$ cat src/rtl/uart_pkg.sv
// Shared types and defaults for the UART receive controller.
package uart_pkg;

   typedef enum logic [2:0] {INIT, LOAD, READ, RUN, PEND} ctrl_state_t;

   localparam int unsigned UART_DEFAULT_BAUD = 115200;
   localparam int unsigned UART_HOLD_CYC     = 3;

endpackage

$ cat src/rtl/uart_rx_ctrl_if.sv
// Buffered byte stream from the receive controller to its consumer.
interface uart_rx_ctrl_if #(
   parameter int unsigned DATA_WDTH = 8
) ();

   logic [DATA_WDTH-1:0] M_DATAo;
   logic                 M_VALIDo;
   logic                 M_READYi;

   modport master (output M_DATAo, output M_VALIDo, input M_READYi);
   modport slave  (input M_DATAo, input M_VALIDo, output M_READYi);

endinterface

$ cat src/rtl/uart_rx_fifo.sv
// Byte buffer for captured receiver data; the caller only pushes when space is guaranteed.
module uart_rx_fifo
   import uart_pkg::*;
#(
   parameter int unsigned DATA_WDTH  = 8,
   parameter int unsigned FIFO_DEPTH = 4
) (
   input  logic                 i_clk,
   input  logic                 i_rst_n,
   input  logic                 i_push,
   input  logic                 i_pop,
   input  logic [DATA_WDTH-1:0] i_wdata,
   output logic [DATA_WDTH-1:0] o_rdata,
   output logic                 o_full,
   output logic                 o_empty
);

   localparam int unsigned AW = $clog2(FIFO_DEPTH);

   logic [DATA_WDTH-1:0] r_mem [FIFO_DEPTH];
   logic [AW-1:0]        r_wr_ptr;
   logic [AW-1:0]        r_rd_ptr;
   logic [AW:0]          r_count;

   always_ff @(posedge i_clk or negedge i_rst_n) begin
      if (!i_rst_n) begin
         for (int i = 0; i < int'(FIFO_DEPTH); i++) r_mem[i] <= '0;
         r_wr_ptr <= '0;
         r_rd_ptr <= '0;
         r_count  <= '0;
      end else begin
         if (i_push) begin
            r_mem[r_wr_ptr] <= i_wdata;
            r_wr_ptr        <= r_wr_ptr + 1'b1;
         end
         if (i_pop) r_rd_ptr <= r_rd_ptr + 1'b1;
         case ({i_push, i_pop})
            2'b10:   r_count <= r_count + 1'b1;
            2'b01:   r_count <= r_count - 1'b1;
            default: r_count <= r_count;
         endcase
      end
   end

   assign o_full  = (r_count == (AW+1)'(FIFO_DEPTH));
   assign o_empty = (r_count == '0);
   assign o_rdata = o_empty ? '0 : r_mem[r_rd_ptr];

endmodule

$ cat src/rtl/uart_rx_ctrl.sv
// Receiver configuration sequencer plus RX_DONE edge capture into a byte buffer.
module uart_rx_ctrl
   import uart_pkg::*;
#(
   parameter int unsigned DATA_WDTH    = 8,
   parameter int unsigned FIFO_DEPTH   = 4,
   parameter int unsigned DEFAULT_BAUD = UART_DEFAULT_BAUD,
   parameter int unsigned HOLD_CYC     = UART_HOLD_CYC
) (
   input  logic                 CLKip,
   input  logic                 RSTNi,
   input  logic [31:0]          CFG_BAUDi,
   input  logic                 CFG_WEi,
   output logic                 CFG_BUSYo,
   output logic                 CFG_ERRo,
   input  logic                 RX_DONEi,
   input  logic                 RX_READYi,
   input  logic [DATA_WDTH-1:0] RX_DATAi,
   output logic [31:0]          BAUD_RATEo,
   output logic                 BAUD_WEo,
   output logic                 BAUD_RDo,
   uart_rx_ctrl_if.master       m_if,
   output logic                 OVFo,
   input  logic                 CLR_OVFi,
   output logic [15:0]          FRAME_CNTo
);

   localparam logic [7:0] HOLD_LAST = 8'(HOLD_CYC - 1);

   ctrl_state_t          r_state, w_state_nxt;
   logic [7:0]           r_hold, w_hold_nxt;
   logic [31:0]          r_baud, w_baud_nxt;
   logic                 w_err_set;
   logic                 r_cfg_err;
   logic                 r_rx_done_q;
   logic                 r_ovf;
   logic [15:0]          r_frame_cnt;
   logic                 w_capture, w_pop, w_push, w_ovf_set;
   logic                 w_full, w_empty, w_valid;
   logic [DATA_WDTH-1:0] w_rdata;

   always_ff @(posedge CLKip or negedge RSTNi) begin
      if (!RSTNi) begin
         r_state <= INIT;
         r_hold  <= '0;
         r_baud  <= DEFAULT_BAUD;
      end else begin
         r_state <= w_state_nxt;
         r_hold  <= w_hold_nxt;
         r_baud  <= w_baud_nxt;
      end
   end

   always_comb begin
      w_state_nxt = r_state;
      w_hold_nxt  = '0;
      w_baud_nxt  = r_baud;
      w_err_set   = 1'b0;
      unique case (r_state)
         INIT: w_state_nxt = LOAD;
         LOAD: begin
            if (r_hold == HOLD_LAST) w_state_nxt = READ;
            else                     w_hold_nxt  = r_hold + 8'd1;
         end
         READ: begin
            if (r_hold == HOLD_LAST) w_state_nxt = RUN;
            else                     w_hold_nxt  = r_hold + 8'd1;
         end
         RUN: begin
            if (CFG_WEi) begin
               if (CFG_BAUDi != '0) begin
                  w_baud_nxt  = CFG_BAUDi;
                  w_state_nxt = RX_READYi ? LOAD : PEND;
               end else begin
                  w_err_set = 1'b1;
               end
            end
         end
         PEND: if (RX_READYi) w_state_nxt = LOAD;
         default: w_state_nxt = INIT;
      endcase
   end

   // Full buffer accepts a capture only when a pop frees a slot in the same cycle.
   assign w_capture = RX_DONEi & ~r_rx_done_q;
   assign w_valid   = ~w_empty;
   assign w_pop     = w_valid & m_if.M_READYi;
   assign w_push    = w_capture & (~w_full | w_pop);
   assign w_ovf_set = w_capture & w_full & ~w_pop;

   always_ff @(posedge CLKip or negedge RSTNi) begin
      if (!RSTNi) begin
         r_rx_done_q <= 1'b0;
         r_cfg_err   <= 1'b0;
         r_ovf       <= 1'b0;
         r_frame_cnt <= '0;
      end else begin
         r_rx_done_q <= RX_DONEi;
         r_cfg_err   <= r_cfg_err | w_err_set;
         if (w_ovf_set)     r_ovf <= 1'b1;
         else if (CLR_OVFi) r_ovf <= 1'b0;
         if (w_push) r_frame_cnt <= r_frame_cnt + 16'd1;
      end
   end

   uart_rx_fifo #(
      .DATA_WDTH  (DATA_WDTH),
      .FIFO_DEPTH (FIFO_DEPTH)
   ) u_fifo (
      .i_clk   (CLKip),
      .i_rst_n (RSTNi),
      .i_push  (w_push),
      .i_pop   (w_pop),
      .i_wdata (RX_DATAi),
      .o_rdata (w_rdata),
      .o_full  (w_full),
      .o_empty (w_empty)
   );

   assign m_if.M_DATAo  = w_rdata;
   assign m_if.M_VALIDo = w_valid;
   assign CFG_BUSYo     = (r_state != RUN);
   assign CFG_ERRo      = r_cfg_err;
   assign BAUD_RATEo    = r_baud;
   assign BAUD_WEo      = (r_state == LOAD);
   assign BAUD_RDo      = (r_state == READ);
   assign OVFo          = r_ovf;
   assign FRAME_CNTo    = r_frame_cnt;

endmodule

$ cat src/flat_wrapper.sv
// flat-port wrapper written by rule: the top's interface ports become plain ports
module uart_rx_ctrl_flat import uart_pkg::*;
#(
   parameter int unsigned DATA_WDTH    = 8,
   parameter int unsigned FIFO_DEPTH   = 4,
   parameter int unsigned DEFAULT_BAUD = UART_DEFAULT_BAUD,
   parameter int unsigned HOLD_CYC     = UART_HOLD_CYC
)
  (CLKip, RSTNi, CFG_BAUDi, CFG_WEi, CFG_BUSYo, CFG_ERRo, RX_DONEi, RX_READYi, RX_DATAi, BAUD_RATEo, BAUD_WEo, BAUD_RDo, OVFo, CLR_OVFi, FRAME_CNTo, m_if_M_DATAo, m_if_M_VALIDo, m_if_M_READYi);
  uart_rx_ctrl_if #(.DATA_WDTH(DATA_WDTH)) m_if_i ();
  input  logic CLKip;
  input  logic RSTNi;
  input  logic [31:0] CFG_BAUDi;
  input  logic CFG_WEi;
  output logic CFG_BUSYo;
  output logic CFG_ERRo;
  input  logic RX_DONEi;
  input  logic RX_READYi;
  input  logic [DATA_WDTH-1:0] RX_DATAi;
  output logic [31:0] BAUD_RATEo;
  output logic BAUD_WEo;
  output logic BAUD_RDo;
  output logic OVFo;
  input  logic CLR_OVFi;
  output logic [15:0] FRAME_CNTo;
  output wire logic [$bits(m_if_i.M_DATAo)-1:0] m_if_M_DATAo;
  output wire logic [$bits(m_if_i.M_VALIDo)-1:0] m_if_M_VALIDo;
  input wire logic [$bits(m_if_i.M_READYi)-1:0] m_if_M_READYi;
  assign m_if_M_DATAo = m_if_i.M_DATAo;
  assign m_if_M_VALIDo = m_if_i.M_VALIDo;
  assign m_if_i.M_READYi = m_if_M_READYi;
  uart_rx_ctrl #(.DATA_WDTH(DATA_WDTH), .FIFO_DEPTH(FIFO_DEPTH), .DEFAULT_BAUD(DEFAULT_BAUD), .HOLD_CYC(HOLD_CYC)) u_core (.CLKip(CLKip), .RSTNi(RSTNi), .CFG_BAUDi(CFG_BAUDi), .CFG_WEi(CFG_WEi), .CFG_BUSYo(CFG_BUSYo), .CFG_ERRo(CFG_ERRo), .RX_DONEi(RX_DONEi), .RX_READYi(RX_READYi), .RX_DATAi(RX_DATAi), .BAUD_RATEo(BAUD_RATEo), .BAUD_WEo(BAUD_WEo), .BAUD_RDo(BAUD_RDo), .m_if(m_if_i), .OVFo(OVFo), .CLR_OVFi(CLR_OVFi), .FRAME_CNTo(FRAME_CNTo));
endmodule
$ cat config.mk
export PLATFORM = asap7
export DESIGN_NAME = uart_rx_ctrl_flat
export DESIGN_NICKNAME = d
export VERILOG_FILES = /design/src/rtl/uart_pkg.sv /design/src/rtl/uart_rx_ctrl_if.sv /design/src/rtl/uart_rx_fifo.sv /design/src/rtl/uart_rx_ctrl.sv /design/src/flat_wrapper.sv
export SDC_FILE = /design/constraint.sdc
export NUM_CORES = 1
export LEC_CHECK = 0
export BUFFER_PORTS_ARGS = -buffer_cell BUFx2_ASAP7_75t_R
export CORE_ASPECT_RATIO = 1.75
export CORE_MARGIN = 2.5
export CORE_UTILIZATION = 50
export CORNER = BC
export CTS_BUF_LIST = BUFx2_ASAP7_75t_R BUFx4_ASAP7_75t_R BUFx8_ASAP7_75t_R
export CTS_CLUSTER_DIAMETER = 30
export DETAILED_ROUTE_END_ITERATION = 12
export GPL_TIMING_DRIVEN = 0
export PLACE_DENSITY = 0.7
export SKIP_LAST_GASP = 1
export SLEW_MARGIN = 15
export SYNTH_ARGS = -nofsm -noshare
export SYNTH_HDL_FRONTEND = slang
export SYNTH_HIERARCHICAL = 1
export SYNTH_MINIMUM_KEEP_SIZE = 0
export SYNTH_SLANG_ARGS = --single-unit
$ cat constraint.sdc
# times in ps, capacitances in fF
create_clock -name CLKip -period 320 [get_ports CLKip]
set_input_delay 32 -clock CLKip [delete_from_list [all_inputs] [get_ports CLKip]]
set_output_delay 32 -clock CLKip [all_outputs]
set_load 5 [all_outputs]
==> flow_metrics.py, run 1 <==
metrics = {
    "route": {
        "m2_length_um": 523,
        "viasPerCell": 6.145,
        "dr.max_layer_used": "M5",
        "drt-initial-drc-count": 124,
        "drt_pre_antenna_iters": 3,
        "post_drt_wl_per_cell_um": 1.977,
        "routed-wl-m4_um": 174,
        "wl_m3_um": 910,
        "ant_nets": 0,
        "drcViolationCount": 0,
        "routed_wl_um": 1708,
        "vias": 5309,
    },
    "final_layout": {
        "nNetsFinal": 788,
        "syn_to_final_growth_pct": 25.21,
        "layout-drive-gt1-share": 0.3753,
        "final_area_um2": 94.00,
        "num_antenna_cells": 0,
    },
    "worst_setup_path": {
        "slowest_stage": "DFFASRHQNx1",
        "cp-end-kind": "flop",
        "crit_buf_inv": 4,
        "crit_family": "simple AND/OR/NAND/NOR gates",
        "cp_num_cells": 9,
        "required_ps": 356,
        "rr_worst_depth": 9,
        "slowest_delay_ps": 52,
        "path_class": "flop to flop",
        "cp_max_fo": 10,
        "crit_chain": "INVx1 -> OR3x1 -> BUFx2 -> INVx1 -> OA21x2 -> OR5x1 -> BUFx2 -> OR5x1 -> XNOR2x2",
        "crit_arrival_ps": 312,
        "start_kind": "flop",
    },
    "floorplanning": {
        "rows": 59,
        "chipWidth_um": 14.26,
        "ios": 109,
        "fp.dieH_um": 21.21,
        "coreArea_um2": 146.2,
        "start_util": 0.5134,
        "dieArea_um2": 302.5,
    },
    "global_route": {
        "grt_pass1_vias": 5152,
        "grt_usage": 0.06744,
        "grt_pass1_wl_um": 2656,
        "grt_max_degree": 37,
        "gr-total-overflow": 0,
    },
    "synth": {
        "syn_inst": 505,
        "ys_types": 30,
        "async_reset_ff_frac": 1.000,
        "synth-seq-cells": 101,
        "syn_area_um2": 75.07,
        "avgSynthCellArea_um2": 0.1487,
        "ys.flop_type": "DFFASRHQNx1",
        "yosysSeqAreaShare": 0.5100,
        "yosys_warnings": 34,
    },
    "timing": {
        "max_slew_margin": 0.7574,
        "clock.fmax_mhz": 3626,
        "final-hold-violation-count": 0,
        "rsz0062_at_grt": "no",
        "hold_ws_ps": 2.653,
        "tns_ps": 0,
        "period_minus_slack_ps": 275.8,
        "setup_ws_ps": 44.19,
        "worst_pin_slew_ps": 77.63,
        "slew_violations": 0,
        "period_share": 0.8619,
        "setup_viol": 0,
        "fin_skew_ps": 4.076,
    },
    "clock_tree": {
        "cts_setup_buffers": 0,
        "cts_tree": "built",
        "htreeDepth": 3,
        "clock-sinks": 101,
        "cts_resized": 0,
        "cts_buffers": 9,
        "hold_buffers": 16,
        "path_clk_slew_ps": 23,
        "clock_latency_ps": 50,
        "cts_buffer_depth": 2,
        "cts_root_buf": "BUFx4",
    },
    "run_status": {
        "run_status": "completed",
    },
    "pwr": {
        "ir_worst_vdd_mv": 7.123,
        "power_uw": 2452,
        "p_per_area_nw_per_um2": 26090,
        "leakage_uw": 0.04658,
    },
    "flow_run": {
        "drv_cap": 0,
    },
    "worst_hold_path": {
        "min_delay_path_depth": 3,
        "worstHoldPathType": "primary input to flop",
    },
    "placement": {
        "dpl-instance-area_um2": 91.37,
        "io_buffers": 108,
        "dp_worst_setup_slack_ps": 50.31,
        "place_hpwl_um": 1368,
        "gp_congestion": 0.5373,
    },
}
## worst reg2reg max path, delay by kind of cell, from the launching register on
family | cells | stage delay (ps)
buffers and inverters | 4 | 79
XOR/XNOR | 1 | 22
AO/OA/AOI/OAI | 1 | 24
flip-flops | 1 | 52
AND/OR/NAND/NOR | 3 | 87
## power by group
part           internal (uW)  switching [uW]  total [uW]
clock                   82.3             164         246
sequential               714             125         839
combinational            650             717        1370
## stage by stage
stage / util / std cells
CTS: 0.6428 / 864
finish: 0.6428 / 864
global placement: 0.6203 / 830
floorplan: - / 604
global route: 0.6428 / 864
detailed placement: 0.6248 / 832
## worst paths after layout
check                                                      end                                 start  slack, ps
setup reg to reg             u_core/FRAME_CNTo[12]$_DFFE_PN0P_  u_core/u_fifo/r_count[0]$_DFFE_PN0P_         44
hold reg to reg                      u_core/CFG_ERRo$_DFF_PN0_             u_core/CFG_ERRo$_DFF_PN0_         38
max in group asynchronous    u_core/BAUD_RATEo[15]$_DFFE_PN1P_                                 RSTNi        205
setup / recovery             u_core/FRAME_CNTo[12]$_DFFE_PN0P_  u_core/u_fifo/r_count[0]$_DFFE_PN0P_         44
min in group asynchronous  u_core/u_fifo/r_mem[29]$_DFFE_PN0P_                                 RSTNi         12
hold / removal               u_core/BAUD_RATEo[14]$_DFFE_PN1P_                         CFG_BAUDi[14]          3
## flip-flops by register name, indices dropped and copies added, names as in the netlist
name,count
u_core/CFG_ERRo,1
u_core/FRAME_CNTo,16
u_core/u_fifo/r_wr_ptr,2
u_core/r_hold,8
u_core/r_state,3
u_core/u_fifo/r_rd_ptr,2
u_core/u_fifo/r_mem,32
u_core/BAUD_RATEo,32
u_core/OVFo,1
u_core/u_fifo/r_count,3
u_core/r_rx_done_q,1
## final cells by class
cell class / count / area (um^2)
clock inverters: 6 / 0.4666
multi-input cells: 287 / 29.07
clock buffers: 10 / 0.9914
inverters: 83 / 3.630
fillers: 855 / 52.24
tie cells: 101 / 4.418
plain buffers: 32 / 3.995
repair buffers: 126 / 9.696
well taps: 118 / 3.441
flip-flops and latches: 101 / 38.29
## synthesized netlist by cell type (all sizes together) (2+ instances only)
library cell	count	area, um^2
DFFASRHQN	101	38.29
INV	83	3.630
AO21	66	6.299
AND3	42	3.674
NOR2	39	3.412
BUF	32	3.995
NAND2	22	1.983
XNOR2	21	3.383
OA211	18	2.100
OR4	16	1.648
OR3	13	1.152
OA21	12	1.225
AND2	10	0.8748
OR5	10	1.166
OAI21	6	0.6998
XOR2	4	0.6415
OR2	3	0.2624
AND4	2	0.2041
TIEHI	2	0.08748
## kinds of logic (layout without fill, tap and decap cells)
logic type / Yosys count / count (layout) / share of synthesized area
AOI/OAI and AO/OA: 104 / 104 / 0.1406
xor gates and xnor gates: 25 / 25 / 0.05360
buffers and inverters: 115 / 257 / 0.1016
DFF: 101 / 101 / 0.5100
other: 2 / 101 / 0.001165
and+or+nand+nor: 158 / 158 / 0.1930
## cells in the final DEF (no fill, tap or decap)
master | Yosys | routed
BUFx2 | 14 | 138
DFFASRHQNx1 | 101 | 101
TIEHIx1 | 2 | 101
INVx1 | 83 | 83
AND3x1 | 42 | 42
NOR2x1 | 39 | 39
AO21x2 | 36 | 36
AO21x1 | 30 | 30
NAND2x1 | 21 | 21
XNOR2x2 | 20 | 20
OA211x2 | 18 | 18
OR4x1 | 15 | 15
OR3x1 | 12 | 12
OA21x2 | 12 | 12
BUFx6f | 12 | 12
AND2x2 | 10 | 10
OR5x1 | 10 | 10
BUFx4 | 0 | 9
OAI21x1 | 6 | 6
XOR2x2 | 4 | 4
BUFx12f | 4 | 4
BUFx3 | 2 | 3
OR2x2 | 3 | 3
INVx3 | 0 | 2
INVx5 | 0 | 2
INVx2 | 0 | 2
AND4x1 | 2 | 2
BUFx16f | 0 | 2
AND5x1 | 1 | 1
AOI21x1 | 1 | 1
NAND2x2 | 1 | 1
AO32x1 | 1 | 1
OR3x2 | 1 | 1
OR4x2 | 1 | 1
XNOR2x1 | 1 | 1
## layer usage
metal,vias up,global-route usage
M4,71,0.03730
M1,2018,-
M3,286,0.1495
M7,-,0
M5,0,0.02780
M6,0,0
M2,2934,0.1131
No activity file was read; power rests on OpenSTA's default activity.
==> run 2, diff against run 1 <==
SKIP_LAST_GASP = not set   (was 1)
SYNTH_HIERARCHICAL = not set   (was 1)
SYNTH_MINIMUM_KEEP_SIZE = not set   (was 0)
==> run 2 against run 1 <==
  * Routed wire length is 2.3% higher
  * Sequential share of layout area is 2.3 points lower
  * Via count is 3.9% higher
  * Fmax is 11% higher
  * Die area is 2.8% higher
  * Synthesized cell count is 0.59% higher
  * Critical path type is now flop to output port
  * Largest power group unchanged
==> flow_metrics.py, run 2 <==
metrics = {
    "run_status": {
        "run_status": "completed",
    },
    "timing": {
        "slew_violations": 0,
        "final-hold-violation-count": 0,
        "tns_ps": 0,
        "max_slew_margin": 0.7850,
        "fin_skew_ps": 3.133,
        "period_share": 0.7794,
        "rsz0062_at_grt": "no",
        "period_minus_slack_ps": 249.4,
        "worst_pin_slew_ps": 68.80,
        "setup_viol": 0,
        "clock.fmax_mhz": 4009,
    },
    "pwr": {
        "leakage_uw": 0.04770,
        "p_sw_uw": 934.9,
        "sw_frac_of_total": 0.4153,
        "seq_power_share": 0.384,
        "ir_worst_vdd_mv": 7.733,
        "p_int_uw": 1316,
        "p_per_area_nw_per_um2": 22630,
        "p_comb_frac": 0.500,
        "clockPowerShare": 0.116,
    },
    "worst_setup_path": {
        "crit_arrival_ps": 217,
        "path_class": "flop to output port",
        "cp-end-kind": "output port",
        "required_ps": 288,
        "reg2reg_from": "u_core.FRAME_CNTo[3]$_DFFE_PN0P_",
        "cp_max_fo": 10,
        "cp-startpoint": "u_core.u_fifo.r_rd_ptr[0]$_DFFE_PN0P_",
        "start_kind": "flop",
    },
    "synth": {
        "yosys-top-cells-count": "DFFASRHQNx1 (101), INVx1 (81), AO21x1 (39)",
        "synth.most_common_cell": "DFFASRHQNx1",
        "avgSynthCellArea_um2": 0.1536,
        "syn_inst": 508,
        "syn_area_um2": 78.05,
        "async_reset_ff_frac": 1.000,
        "yosys.area.top_type": "DFFASRHQNx1",
        "yosysSeqAreaShare": 0.4906,
        "ys.flop_type": "DFFASRHQNx1",
        "synth_top_area_share": 0.4906,
        "ys_types": 32,
        "yosys-top-cells-area": "DFFASRHQNx1 (49%), AOI211x1 (7.2%), AOI21x1 (5.5%), INVx1 (4.5%), AO21x1 (4.4%)",
        "yosys_warnings": 1,
        "synth-seq-cells": 101,
    },
    "global_route": {
        "grt_pass1_vias": 5492,
        "gr-total-overflow": 0,
        "grt_max_degree": 45,
        "grt_pass1_wl_um": 2818,
        "grt_usage": 0.06868,
    },
    "route": {
        "viasPerCell": 6.122,
        "wl_m3_um": 966,
        "drt-initial-drc-count": 152,
        "drt_pre_antenna_iters": 4,
        "post_drt_wl_per_cell_um": 1.940,
        "ant_nets": 0,
        "routed-wl-m4_um": 199,
        "drcViolationCount": 0,
        "routed_wl_um": 1748,
        "vias": 5516,
        "m2_length_um": 527,
    },
    "worst_hold_path": {
        "min_from": "CFG_WEi",
        "worstHoldPathType": "primary input to flop",
    },
    "clock_tree": {
        "cts_tree": "built",
        "cts_resized": 0,
        "htreeDepth": 3,
        "cts_root_buf": "BUFx4",
        "path_clk_slew_ps": 23,
        "hold_buffers": 46,
        "clock-sinks": 101,
        "cts_setup_buffers": 0,
        "clock_latency_ps": 49,
        "cts_buffer_depth": 2,
        "cts_buffers": 9,
    },
    "placement": {
        "place_hpwl_um": 1402,
        "dpl-instance-area_um2": 94.45,
        "io_buffers": 108,
        "gp_congestion": 0.5695,
    },
    "final_layout": {
        "num_antenna_cells": 0,
        "layout_commonest_cell": "BUFx2",
        "nNetsFinal": 823,
        "final_area_um2": 99.49,
        "layout-drive-gt1-share": 0.3521,
        "layout_common_cells": "BUFx2 (168), DFFASRHQNx1 (101), TIEHIx1 (101)",
        "syn_to_final_growth_pct": 27.48,
    },
    "flow_run": {
        "drv_cap": 0,
    },
    "floorplanning": {
        "rows": 60,
        "coreArea_um2": 152.2,
        "chipWidth_um": 14.44,
        "dieArea_um2": 310.9,
        "start_util": 0.5127,
        "ios": 109,
        "fp.dieH_um": 21.53,
    },
}
[run 2: path summary, 6_finish.rpt]
path,endpoint,slack (ps),depth (start not counted)
max in group asynchronous,u_core.BAUD_RATEo[9]$_DFFE_PN1P_,229,5
worst min register to register,u_core.BAUD_RATEo[9]$_DFFE_PN1P_,39,1
min in group asynchronous,u_core.FRAME_CNTo[13]$_DFFE_PN0P_,10,4
worst min-delay path,u_core.CFG_ERRo$_DFF_PN0_,4,3
worst max register to register,u_core.FRAME_CNTo[14]$_DFFE_PN0P_,105,5
worst max-delay path,m_if_M_DATAo[1],71,6
[run 2: final cells by class]
cell class | count | area [um^2]
sequential | 101 | 38.29
multi-input combinational | 295 | 33.05
timing repair buffer | 157 | 11.96
clock buffer | 12 | 1.239
fill | 856 | 52.72
inverter | 81 | 3.543
clock inverter | 4 | 0.3791
buffer | 30 | 3.120
tie | 101 | 4.418
tap | 120 | 3.499
[run 2: critical path, stage by stage (launching register included)]
cell and delay [ps]:
DFFASRHQNx1 41, BUFx2 21, BUFx2 31, NAND2x1 8, OA211x2 26, OA21x2 17, BUFx2 19
[run 2: power by group through the flow]
stage                     sequential (uW)  combinational [uW]  clock [uW]
final                                 865                1130         261
after global routing                  879                1180         276
after detailed placement              881                1120           0
after global placement                879                1110           0
after CTS                             866                1140         266
after floorplan                       863                 876           0
[run 2: cell families after synthesis]
group	share of synthesized area
AO/OA/AOI/OAI	0.2305
AND/OR/NAND/NOR	0.1498
buffers and inverters	0.08537
flip-flops	0.4906
XOR/XNOR	0.04315
other	0.0005604
[run 2: routing by layer]
metal | vias up | track usage | part of all wire
M7 | - | 0 | 0
M6 | 0 | 0 | 0
M5 | 0 | 0.01710 | 0.031
M4 | 60 | 0.03637 | 0.11
M3 | 311 | 0.1588 | 0.55
M2 | 3010 | 0.1197 | 0.30
M1 | 2135 | - | -
[run 2: metrics by stage]
step / worst slack, ps / hold slack [ps] / util / instances / total power, uW
final: 70.58 / 4.028 / 0.6536 / 901 / 2251
after global routing: 61.87 / 1.181 / 0.6536 / 901 / 2336
after CTS: 68.31 / 0.3541 / 0.6532 / 900 / 2270
after detailed placement: 108.5 / 35.31 / 0.6205 / 838 / 2002
after global placement: 100.7 / 35.27 / 0.6162 / 836 / 1984
after floorplan: 116.9 / 6.208 / - / 608 / 1739
